--- src/rtl/xosera_bus_pkg.sv ---
// Shared types and constants for the Xosera 8-bit host bus sequencer.
package xosera_bus_pkg;

    typedef enum logic [2:0] {
        IDLE,
        SETUP,
        STROBE,
        HOLD,
        RESP
    } bus_state_t;

    typedef struct packed {
        logic        rd_nwr;
        logic [3:0]  reg_num;
        logic [15:0] wdata;
    } xreq_t;

    localparam logic BYTESEL_EVEN = 1'b0;
    localparam logic BYTESEL_ODD  = 1'b1;

    function automatic int max3(input int a, input int b, input int c);
        int m;
        m = (a > b) ? a : b;
        return (m > c) ? m : c;
    endfunction

endpackage

--- src/rtl/xosera_rr_arb2.sv ---
// Two-way round-robin arbiter; last_grant favours the other requester on a tie.
module xosera_rr_arb2 (
    input  logic       clk,
    input  logic       reset,
    input  logic       en,
    input  logic [1:0] valid,
    output logic [1:0] grant
);

    logic last_grant;

    always_comb begin
        grant = 2'b00;
        if (en) begin
            if (valid == 2'b11) grant = last_grant ? 2'b01 : 2'b10;
            else                grant = valid;
        end
    end

    always_ff @(posedge clk or posedge reset) begin
        if (reset)         last_grant <= 1'b1;
        else if (grant[0]) last_grant <= 1'b0;
        else if (grant[1]) last_grant <= 1'b1;
    end

endmodule

--- src/rtl/xosera_bus_master.sv ---
// Turns 16-bit register accesses from two requesters into paired byte cycles
// (even byte first) with programmable setup/strobe/hold on the Xosera host bus.
module xosera_bus_master
    import xosera_bus_pkg::*;
#(
    parameter int SETUP_CYC  = 1,
    parameter int STROBE_CYC = 2,
    parameter int HOLD_CYC   = 1
) (
    input  logic        clk,
    input  logic        reset,
    input  logic        req0_valid,
    output logic        req0_ready,
    input  logic        req0_rd_nwr,
    input  logic [3:0]  req0_reg,
    input  logic [15:0] req0_wdata,
    input  logic        req1_valid,
    output logic        req1_ready,
    input  logic        req1_rd_nwr,
    input  logic [3:0]  req1_reg,
    input  logic [15:0] req1_wdata,
    output logic        rsp_valid,
    output logic        rsp_src,
    output logic [15:0] rsp_rdata,
    output logic        busy,
    output logic        bus_cs_n,
    output logic        bus_rd_nwr,
    output logic [3:0]  bus_reg_num,
    output logic        bus_bytesel,
    output logic [7:0]  bus_data_o,
    input  logic [7:0]  bus_data_i,
    output logic        bus_data_oe
);

    localparam int PH_MAX = max3(SETUP_CYC, STROBE_CYC, HOLD_CYC);
    localparam int CNT_W  = $clog2(PH_MAX + 1);

    bus_state_t       state, state_next;
    logic [CNT_W-1:0] cnt;
    logic             phase_done;
    logic             byte_idx;
    xreq_t            txn, req_sel;
    logic             txn_src;
    logic [15:0]      rdata;
    logic [7:0]       data_last;
    logic [7:0]       byte_out;
    logic [1:0]       grant;
    logic             active;

    xosera_rr_arb2 u_arb (
        .clk   (clk),
        .reset (reset),
        .en    (state == IDLE && !reset),
        .valid ({req1_valid, req0_valid}),
        .grant (grant)
    );

    always_comb begin
        req_sel = grant[1] ? '{rd_nwr: req1_rd_nwr, reg_num: req1_reg, wdata: req1_wdata}
                           : '{rd_nwr: req0_rd_nwr, reg_num: req0_reg, wdata: req0_wdata};
    end

    always_comb begin
        phase_done = 1'b0;
        case (state)
            SETUP:   phase_done = (cnt == CNT_W'(SETUP_CYC - 1));
            STROBE:  phase_done = (cnt == CNT_W'(STROBE_CYC - 1));
            HOLD:    phase_done = (cnt == CNT_W'(HOLD_CYC - 1));
            default: phase_done = 1'b0;
        endcase
    end

    always_ff @(posedge clk or posedge reset) begin
        if (reset) state <= IDLE;
        else       state <= state_next;
    end

    always_comb begin
        state_next = state;
        case (state)
            IDLE:    if (|grant)    state_next = SETUP;
            SETUP:   if (phase_done) state_next = STROBE;
            STROBE:  if (phase_done) state_next = HOLD;
            HOLD:    if (phase_done) state_next = (byte_idx == BYTESEL_ODD) ? RESP : SETUP;
            RESP:    state_next = IDLE;
            default: state_next = IDLE;
        endcase
    end

    // Transaction registers, phase counter and read capture
    always_ff @(posedge clk or posedge reset) begin
        if (reset) begin
            cnt       <= '0;
            byte_idx  <= BYTESEL_EVEN;
            txn       <= '0;
            txn_src   <= 1'b0;
            rdata     <= '0;
            data_last <= '0;
        end else begin
            cnt <= (state_next != state) ? '0 : cnt + 1'b1;
            if (state == IDLE && |grant) begin
                txn      <= req_sel;
                txn_src  <= grant[1];
                byte_idx <= BYTESEL_EVEN;
                rdata    <= '0;
            end
            if (state == STROBE && phase_done && txn.rd_nwr) begin
                if (byte_idx == BYTESEL_EVEN) rdata[15:8] <= bus_data_i;
                else                          rdata[7:0]  <= bus_data_i;
            end
            if (state == HOLD && !txn.rd_nwr) data_last <= byte_out;
            if (state == HOLD && phase_done)  byte_idx  <= BYTESEL_ODD;
        end
    end

    // Idle bus keeps reg/bytesel/data from the last access, so no glitches reach Xosera
    always_comb begin
        active      = (state == SETUP) || (state == STROBE) || (state == HOLD);
        byte_out    = (byte_idx == BYTESEL_ODD) ? txn.wdata[7:0] : txn.wdata[15:8];
        bus_cs_n    = (state != STROBE);
        bus_rd_nwr  = active ? txn.rd_nwr : 1'b1;
        bus_data_oe = active && !txn.rd_nwr;
        bus_data_o  = bus_data_oe ? byte_out : data_last;
        bus_reg_num = txn.reg_num;
        bus_bytesel = byte_idx;
        rsp_valid   = (state == RESP);
        rsp_src     = txn_src;
        rsp_rdata   = (state == RESP && txn.rd_nwr) ? rdata : 16'h0000;
        busy        = (state != IDLE);
        req0_ready  = grant[0];
        req1_ready  = grant[1];
    end

endmodule

--- config.mk ---
export PLATFORM = asap7
export DESIGN_NAME = xosera_bus_master
export DESIGN_NICKNAME = d
export VERILOG_FILES = /design/src/rtl/xosera_bus_pkg.sv /design/src/rtl/xosera_rr_arb2.sv /design/src/rtl/xosera_bus_master.sv
export SDC_FILE = /design/constraint.sdc
export NUM_CORES = 1
export LEC_CHECK = 0
export BUFFER_PORTS_ARGS = -buffer_cell BUFx2_ASAP7_75t_R
export CELL_PAD_IN_SITES_DETAIL_PLACEMENT = 1
export CELL_PAD_IN_SITES_GLOBAL_PLACEMENT = 1
export CORE_MARGIN = 2
export CORE_UTILIZATION = 47
export CORNER = BC
export CTS_BUF_LIST = BUFx8_ASAP7_75t_R
export DETAILED_ROUTE_END_ITERATION = 10
export MAX_ROUTING_LAYER = M5
export PLACE_DENSITY_LB_ADDON = 0.1
export SETUP_SLACK_MARGIN = 5.0
export SLEW_MARGIN = 10
export SYNTH_ARGS = -nofsm -noshare
export SYNTH_HDL_FRONTEND = slang
export SYNTH_SLANG_ARGS = --single-unit
--- constraint.sdc ---
# times in ps, capacitances in fF
create_clock -name clk -period 605 [get_ports clk]
set_input_delay 90.75 -clock clk [delete_from_list [all_inputs] [get_ports clk]]
set_output_delay 90.75 -clock clk [all_outputs]
set_load 3 [all_outputs]
==> out/metrics.cfg, run 1 <==
[power_and_ir_drop]
power_density_nw_per_um2 = 13400
power.total_uw = 752
p_leak_nw = 24.7
ir_drop_v = 0.00389

[grt]
grt_use_total_pct = 8.74
overflow = 0
grt_pass1_wl_mm = 1.69
grt_max_degree = 57
grt_pass1_vias = 3297

[detailed_routing]
first_pass_iters = 3
first_iter_violations = 126
wl_per_cell_um = 2.11
drcViolationCount = 0
viasPerCell = 6.46
num_vias = 3302
wl_mm = 1.08
ant_nets = 0

[synthesis]
yosys.area.top_type_share_pct = 43.1
yosysUniqueCellTypes = 28
synth_area_leaders = DFFASRHQNx1 (43%), OA21x2 (7.0%), NOR2x1 (6.8%)
seq_area_frac_synth_pct = 43.1
ys_warn_count = 1
synth_area_per_cell_um2 = 0.146
synth_top_flop_cell = DFFASRHQNx1
ys_ff_latch = 53
synthArstFlopShare_pct = 100
netlist_area_um2 = 46.6
synthesis.instances = 318
netlist.top_cell.by_area = DFFASRHQNx1

[final_layout]
final_nets = 492
drive_gt1_share_pct = 39.6
num_antenna_cells = 0
fill_cells = 741
syn_to_final_growth_pct = 20.6
fin_util_pct = 58.5
seqCellArea_um2 = 20.1
multi_input_area_um2 = 22.0
fin_cells = 511

[floorplanning]
core_um2 = 96.1
dieWidth_um = 14.0
die_height_um = 14.0
rows = 36
dieArea_um2 = 195
start_util_pct = 48.5
pin_count = 91

[sta]
clock.fmax_mhz = 2540
fin_crit_sh_pct = 65.0
setup_violations = 0
period_minus_slack_ps = 393
fin_skew_ps = 2.72
tightest_slew_ps = 158
final.setup.tns_ps = 0
rsz0062_at_grt = false
relSlewSlack_pct = 50.7
drv_slew = 0
hold_viol = 0

[worst_hold_path]
min_path_type = reg2reg
hp-start = u_arb.last_grant

[clock_network]
clockBufferDepth = 2
cts_tree = built
cts_max_level = 2
clock-root-buffer = BUFx8
numClockSinks = 53
cts_buffers = 5
cts_resized = 0
cts.clk_slew.worst_paths_ps = 14
post-cts-setup-buffers = 0
cts_hold_buffers = 0
clock_latency_ps = 38

[worst_setup_path]
path_max_fanout = 56
cp-start-kind = primary input
cp-startpoint = reset
crit_type = in2out
critPathArrivalTime_ps = 302
required_ps = 514
cp-end-kind = output pin
reg2reg_from = state[2]

[run]
drv_cap = 0

[place]
dp_cells = 503
hpwlAfterDp_um = 836
place_congestion = 0.600
port_buffers = 90

[outcome]
status = completed

## placed cells by master, fill, tap and decap left out, drive strengths merged, types with 9 or more instances in the layout
master      n
NOR2       36
DFFASRHQN  53
AO21       18
AO31       13
INV        44
TIEHI      53
AO32        9
NAND2      20
BUF        97
OA21       32
AND3       15
OA22       13
## cells in the mapped netlist, types with 2 or more instances
cell type	instances
AND2x2	3
AND3x1	14
AND4x1	4
AO21x1	18
AO22x1	8
AO31x2	13
AO32x1	9
AOI21x1	2
BUFx2	23
BUFx4f	2
BUFx6f	4
DFFASRHQNx1	53
INVx1	41
NAND2x1	20
NOR2x1	36
OA211x2	2
OA21x2	32
OA22x2	13
OA31x2	8
OAI21x1	2
OR3x1	2
OR3x2	2
OR4x1	2
## kinds of logic after synthesis
| family | count (synthesis) | synth area share (%) |
|---|---|---|
| compound gates | 107 | 30.7 |
| buf+inv | 72 | 9.55 |
| flops | 53 | 43.1 |
| other cells | 1 | 0.0939 |
| simple gates | 85 | 16.5 |
## layout make-up
cell class	instances	share of cell area [%]
Sequential cell	53	35.8
Clock buffer	6	1.87
Tie cell	53	4.13
Inverter	42	3.32
Tap cell	72	3.74
Timing Repair Buffer	91	11.8
Multi-Input combinational cell	192	39.1
Clock inverter	2	0.208
## critical path, cell delays in order
cell and delay, ps:
BUFx2 13, INVx1 6, BUFx3 45, AND3x1 94, AND2x2 30, BUFx2 17
## metal layers
layer  GRT usage (%)  wire [µm]  vias to the layer above
M5              2.44         57                        0
M2              13.4        390                     1786
M6                 -          0                        0
M1                 -          -                     1267
M4              3.96        123                       65
M7                 -          0                        -
M3              13.1        504                      184
## sequential cells by signal, summed over array words and instances (netlist names)
signal            flops
bus_reg_num           4
cnt                   2
bus_bytesel           1
data_last             8
rsp_src               1
state                 3
u_arb.last_grant      1
rdata                16
txn                  17
## path summary, 6_finish.rpt
path	cells after the start	slack, ps	endpoint
setup / recovery	6	212	req1_ready
hold / removal	1	45	u_arb.last_grant
max in group asynchronous	3	470	u_arb.last_grant
setup reg to reg	5	357	txn[1]
hold reg to reg	1	45	u_arb.last_grant
min in group asynchronous	3	90	txn[5]
## where the power goes
part | leakage [nW] | switching [mW] | internal (mW)
Clock | 0.978 | 0.0423 | 0.0462
Sequential | 6.08 | 0.0632 | 0.222
Combinational | 17.6 | 0.191 | 0.187
## metrics by stage
stage | hold WS [ps] | instance area [µm²] | worst slack [ps]
3_5_place_dp | 44.5 | 55.0 | 201
3_3_place_gp | 44.1 | 55.0 | 204
2_1_floorplan | 42.2 | 48.8 | 207
5_1_grt | 46.9 | 56.2 | 196
4_1_cts | 44.7 | 56.2 | 200
6_report | 45.2 | 56.2 | 212
(Power assumes the default switching activity.)
==> inputs of run 2 (changes only) <==
--- a/config.mk
+++ b/config.mk
@@ -9,7 +9,7 @@
 export CELL_PAD_IN_SITES_DETAIL_PLACEMENT = 1
 export CELL_PAD_IN_SITES_GLOBAL_PLACEMENT = 1
 export CORE_MARGIN = 2
-export CORE_UTILIZATION = 47
+export CORE_UTILIZATION = 44
 export CORNER = BC
 export CTS_BUF_LIST = BUFx8_ASAP7_75t_R
 export DETAILED_ROUTE_END_ITERATION = 10
==> constraint.sdc (replaced) <==
# times in ps, capacitances in fF
create_clock -name clk -period 395 [get_ports clk]
set_input_delay 59.25 -clock clk [delete_from_list [all_inputs] [get_ports clk]]
set_output_delay 59.25 -clock clk [all_outputs]
set_load 3 [all_outputs]
==> out/metrics.cfg, run 2 (same netlist as run 1, synthesis figures left out) <==
[power_and_ir_drop]
pwr-share-seq_pct = 38.2  ; was 38.0%
intPower_uw = 688  ; was 455 µW
pwr-share-clk_pct = 10.8  ; was 11.8%
power_density_nw_per_um2 = 20300  ; was 13400 nW/µm²
power.total_mw = 1.15  ; was 752 µW
p_sw_share_pct = 39.9  ; was 39.5%
p_leak_nw = 24.7  ; about the same
power_frac_comb_pct = 51.0  ; was 50.2%
switchingPower_uw = 457  ; was 297 µW
ir_drop_v = 0.00625  ; was 0.00389 V

[clock_network]
cts_tree = built  ; unchanged
cts_buffers = 5  ; unchanged
cts_hold_buffers = 0  ; unchanged
clock_latency_ps = 38  ; about the same
post-cts-setup-buffers = 0  ; unchanged
clockBufferDepth = 2  ; unchanged
clock-root-buffer = BUFx8  ; unchanged
cts_max_level = 2  ; unchanged
cts_resized = 0  ; unchanged
cts.clk_slew.worst_paths_ps = 15  ; was 14 ps
numClockSinks = 53  ; unchanged

[grt]
grt_use_total_pct = 8.56  ; was 8.74%
grt_max_degree = 57  ; unchanged
overflow = 0  ; unchanged
grt_pass1_wl_mm = 1.75  ; was 1.69 mm
grt_pass1_vias = 3276  ; was 3297

[floorplanning]
dieArea_um2 = 204  ; was 195 µm²
rows = 37  ; was 36
die_height_um = 14.3  ; was 14.0 µm
pin_count = 91  ; unchanged
start_util_pct = 45.7  ; was 48.5%
core_um2 = 102  ; was 96.1 µm²
dieWidth_um = 14.3  ; was 14.0 µm

[place]
dp_cells = 507  ; was 503
port_buffers = 90  ; unchanged
place_congestion = 0.587  ; was 0.600
hpwlAfterDp_um = 847  ; was 836 µm
placed_cell_area_um2 = 55.3  ; was 55.0 µm²

[sta]
fin_skew_ps = 2.58  ; was 2.72 ps
fin_crit_sh_pct = 77.6
relSlewSlack_pct = 55.4  ; was 50.7%
clock.fmax_mhz = 3260
tightest_slew_ps = 143  ; was 158 ps
rsz0062_at_grt = false  ; unchanged
hold_viol = 0  ; unchanged
drv_slew = 0  ; unchanged
setup_violations = 0  ; unchanged
period_minus_slack_ps = 307
final.setup.tns_ps = 0  ; unchanged

[detailed_routing]
first_iter_violations = 85  ; was 126
viasPerCell = 6.47  ; was 6.46
dr_wl_m3_um = 526  ; was 504 µm
ant_nets = 0  ; unchanged
wl_per_cell_um = 2.15  ; was 2.11 µm
first_pass_iters = 4  ; was 3
num_vias = 3331  ; was 3302
wl_mm = 1.11  ; was 1.08 mm
drcViolationCount = 0  ; unchanged
drt-m2-wl_um = 387  ; was 390 µm
dr_wl_m4_um = 126  ; was 123 µm

[worst_setup_path]
path_max_fanout = 18  ; was 56
cp-startpoint = state[0]  ; was reset
cp-end-kind = output pin  ; unchanged
cp-start-kind = flop  ; was primary input
max_stage_delay_ps = 63  ; was 94 ps
worstPathCellList = NAND2x1 -> AND3x1 -> NOR2x1 -> AO21x1 -> BUFx2  ; was BUFx2 -> INVx1 -> BUFx3 -> AND3x1 -> AND2x2 -> BUFx2
critPathArrivalTime_ps = 247  ; was 302 ps
required_ps = 336  ; was 514 ps
reg2reg_from = state[2]  ; unchanged
critPathSlowestCell = DFFASRHQNx1  ; was AND3x1
crit_type = reg2out  ; was in2out

[final_layout]
drive_gt1_share_pct = 39.5  ; was 39.6%
fin_cells = 515  ; was 511
num_antenna_cells = 0  ; unchanged
seqCellArea_um2 = 20.1  ; unchanged
top_regs = txn (17), rdata (16), data_last (8)  ; unchanged
largest_reg_flops = 17  ; unchanged
fill_cells = 732  ; was 741
layout_commonest_cell = BUFx2  ; unchanged
final_nets = 494  ; was 492
multi_input_area_um2 = 22.0  ; unchanged
syn_to_final_growth_pct = 20.9  ; was 20.6%
final_cell_mix = BUFx2 (90), DFFASRHQNx1 (53), TIEHIx1 (53), INVx1 (44), NOR2x1 (36)  ; was BUFx2 (90), DFFASRHQNx1 (53), TIEHIx1 (53), INVx1 (42), NOR2x1 (36)
top_register = txn  ; unchanged
final_cell_area_um2 = 56.3  ; was 56.2 µm²

[run]
drv_cap = 0  ; unchanged

[outcome]
status = completed  ; unchanged

[worst_hold_path]
min_path_type = in2reg  ; was reg2reg
hp-start = bus_data_i[1]  ; was u_arb.last_grant

[run 2: cell types whose count changed in the layout (fill, tap and decap cells not counted), sizes merged]
cell  before  now
BUF       97   98
INV       44   45
[run 2: worst max-delay path, delay by kind of cell (launching register included)]
kind,cells,cell delay [ps]
AND/OR/NAND/NOR,3,105
flip-flops,1,63
AO/OA/AOI/OAI,1,18
buffers and inverters,1,17
[run 2: worst paths after layout]
kind,end,slack (ps),cells past startpoint
worst max-delay path,bus_data_o[0],88,5
max in group asynchronous,u_arb.last_grant,314,3
worst min register to register,u_arb.last_grant,45,1
min in group asynchronous,bus_reg_num[2],46,3
worst max register to register,rdata[6],148,5
worst min-delay path,rdata[1],35,2
[run 2: through the flow]
stage	worst slack, ps	hold slack (ps)	util (%)
2_1_floorplan	59.6	42.2	-
3_3_place_gp	137	44.5	54.2
3_5_place_dp	131	44.1	54.2
4_1_cts	89.2	34.9	55.2
5_1_grt	76.2	33.8	55.2
6_report	88.3	35.5	55.2
[run 2: final cells by class]
class / count / share of cell area [%]
timing repair buffer: 93 / 12.2
sequential: 53 / 35.7
tap: 74 / 3.83
multi-input combinational: 192 / 39.0
tie: 53 / 4.12
clock buffer: 5 / 1.55
clock inverter: 3 / 0.233
inverter: 42 / 3.31
[run 2: routing by layer]
| metal | GRT usage, % | part of all wire [%] |
|---|---|---|
| M5 | 2.79 | 6.1 |
| M2 | 13.1 | 35 |
| M4 | 3.58 | 11 |
| M6 | - | 0 |
| M7 | - | 0 |
| M3 | 12.8 | 48 |
[run 2: power groups by stage]
stage	combinational, mW	sequential [mW]	clock (mW)
after CTS	0.591	0.439	0.125
after global placement	0.585	0.441	0
final	0.584	0.438	0.124
after detailed placement	0.591	0.443	0
after floorplan	0.537	0.416	0
after global routing	0.617	0.445	0.132
==> inputs of run 3 (changes only) <==
==> constraint.sdc (replaced) <==
# times in ps, capacitances in fF
create_clock -name clk -period 290 [get_ports clk]
set_input_delay 43.5 -clock clk [delete_from_list [all_inputs] [get_ports clk]]
set_output_delay 43.5 -clock clk [all_outputs]
set_load 3 [all_outputs]
==> out/metrics.cfg, run 3 (same netlist as run 1, synthesis figures left out) <==
[outcome]
status = completed  ; unchanged

[clock_network]
numClockSinks = 53  ; unchanged
post-cts-setup-buffers = 0  ; unchanged
cts_hold_buffers = 0  ; unchanged
clock_latency_ps = 38  ; about the same
cts_max_level = 2  ; unchanged
cts_tree = built  ; unchanged
clock-root-buffer = BUFx8  ; unchanged
clockBufferDepth = 2  ; unchanged
cts_buffers = 5  ; unchanged
cts.clk_slew.worst_paths_ps = 14  ; was 15 ps
cts_resized = 0  ; unchanged

[power_and_ir_drop]
power_density_nw_per_um2 = 28000  ; was 20300 nW/µm²
ir_drop_v = 0.00694  ; was 0.00625 V
p_leak_nw = 25.5  ; was 24.7 nW

[floorplanning]
dieArea_um2 = 204  ; unchanged
rows = 37  ; unchanged
dieWidth_um = 14.3  ; unchanged
core_um2 = 102  ; unchanged
start_util_pct = 45.7  ; unchanged
die_height_um = 14.3  ; unchanged
pin_count = 91  ; unchanged

[detailed_routing]
viasPerCell = 6.50  ; was 6.47
wl_per_cell_um = 2.16  ; was 2.15 µm
ant_nets = 0  ; unchanged
num_vias = 3379  ; was 3331
first_iter_violations = 78  ; was 85
dr_wl_m4_um = 111  ; was 126 µm
wl_mm = 1.12  ; was 1.11 mm
drcViolationCount = 0  ; unchanged
drt-m2-wl_um = 403  ; was 387 µm
first_pass_iters = 4  ; unchanged
dr_wl_m3_um = 527  ; was 526 µm

[grt]
grt_max_degree = 49  ; was 57
grt_use_total_pct = 8.66  ; was 8.56%
grt_pass1_vias = 3439  ; was 3276
grt_pass1_wl_mm = 1.78  ; was 1.75 mm
overflow = 0  ; unchanged

[sta]
period_minus_slack_ps = 268
drv_slew = 0  ; unchanged
hold_viol = 0  ; unchanged
rsz0062_at_grt = false  ; unchanged
relSlewSlack_pct = 63.4  ; was 55.4%
final.setup.tns_ps = 0  ; unchanged
tightest_slew_ps = 117  ; was 143 ps
fin_crit_sh_pct = 92.4
clock.fmax_mhz = 3730
setup_violations = 0  ; unchanged
fin_skew_ps = 2.32  ; was 2.58 ps

[worst_setup_path]
required_ps = 247  ; was 336 ps
critPathArrivalTime_ps = 224  ; was 247 ps
cp-start-kind = flop  ; unchanged
r2r_end = rdata[5]  ; was rdata[6]
path_max_fanout = 18  ; unchanged
crit_type = reg2out  ; unchanged
cp-end-kind = output pin  ; unchanged
reg2reg_from = state[0]  ; was state[2]
reg2reg_depth = 5  ; unchanged
reg2reg_slack_ps = 55  ; was 148 ps

[final_layout]
syn_to_final_growth_pct = 22.2  ; was 20.9%
top_register = txn  ; unchanged
layout_commonest_cell = BUFx2  ; unchanged
largest_reg_flops = 17  ; unchanged
final_nets = 499  ; was 494
final_cell_area_um2 = 56.9  ; was 56.3 µm²
top_regs = txn (17), rdata (16), data_last (8)  ; unchanged
num_antenna_cells = 0  ; unchanged
drive_gt1_share_pct = 40.8  ; was 39.5%
final_cell_mix = BUFx2 (90), DFFASRHQNx1 (53), TIEHIx1 (53), INVx1 (41), NOR2x1 (36)  ; was BUFx2 (90), DFFASRHQNx1 (53), TIEHIx1 (53), INVx1 (44), NOR2x1 (36)

[place]
placed_cell_area_um2 = 55.8  ; was 55.3 µm²
port_buffers = 90  ; unchanged
hpwlAfterDp_um = 879  ; was 847 µm
place_congestion = 0.606  ; was 0.587

[worst_hold_path]
min_path_type = in2async  ; was in2reg

[run]
drv_cap = 0  ; unchanged

[run 3: layout make-up]
class | count | area [µm²]
fill | 745 | 45.0
multi-input combinational | 192 | 22.0
sequential | 53 | 20.1
timing repair buffer | 98 | 7.32
tie | 53 | 2.32
tap | 74 | 2.16
inverter | 42 | 1.88
clock buffer | 6 | 1.05
clock inverter | 2 | 0.117
[run 3: worst max-delay path by stage]
stage               startpoint             to  cells past startpoint
finish                state[0]  bus_data_o[0]                      6
global placement      state[0]  bus_data_o[7]                      6
global route          state[0]  bus_data_o[4]                      6
detailed placement    state[0]       rdata[6]                      5
floorplan                reset     req1_ready                      4
CTS                   state[0]  bus_data_o[0]                      6
[run 3: power by group]
| part | internal (mW) | leakage, nW | switching (mW) |
|---|---|---|---|
| logic | 0.399 | 18.5 | 0.434 |
| registers | 0.464 | 6.08 | 0.109 |
| clock network | 0.0965 | 0.978 | 0.0910 |
| total | 0.959 | 25.5 | 0.634 |
[run 3: stage by stage]
stage                     hold slack, ps  util (%)  total power, mW  instances  setup WS, ps
after floorplan                     42.2         -             1.30        370          52.1
after global placement              43.7      54.7             1.41        512          65.9
after detailed placement            44.2      54.7             1.42        512          62.7
after CTS                           9.04      55.8             1.61        520          21.7
after global routing                9.21      55.8             1.65        520          14.0
final                               9.62      55.8             1.59        520          22.2
[run 3: worst max-delay path, cell delays in order (launching register included)]
cell and delay, ps:
DFFASRHQNx1 63, NAND2x1 27, AND3x1 20, BUFx3 27, NOR2x1 11, AO21x1 18, BUFx2 17
[run 3: layer usage]
layer	vias up	global-route usage, %	share of wire (%)
M7	-	-	0
M6	0	-	0
M5	0	3.31	7.0
M4	61	3.07	9.9
M3	192	12.9	47
M2	1845	13.4	36
M1	1281	-	-
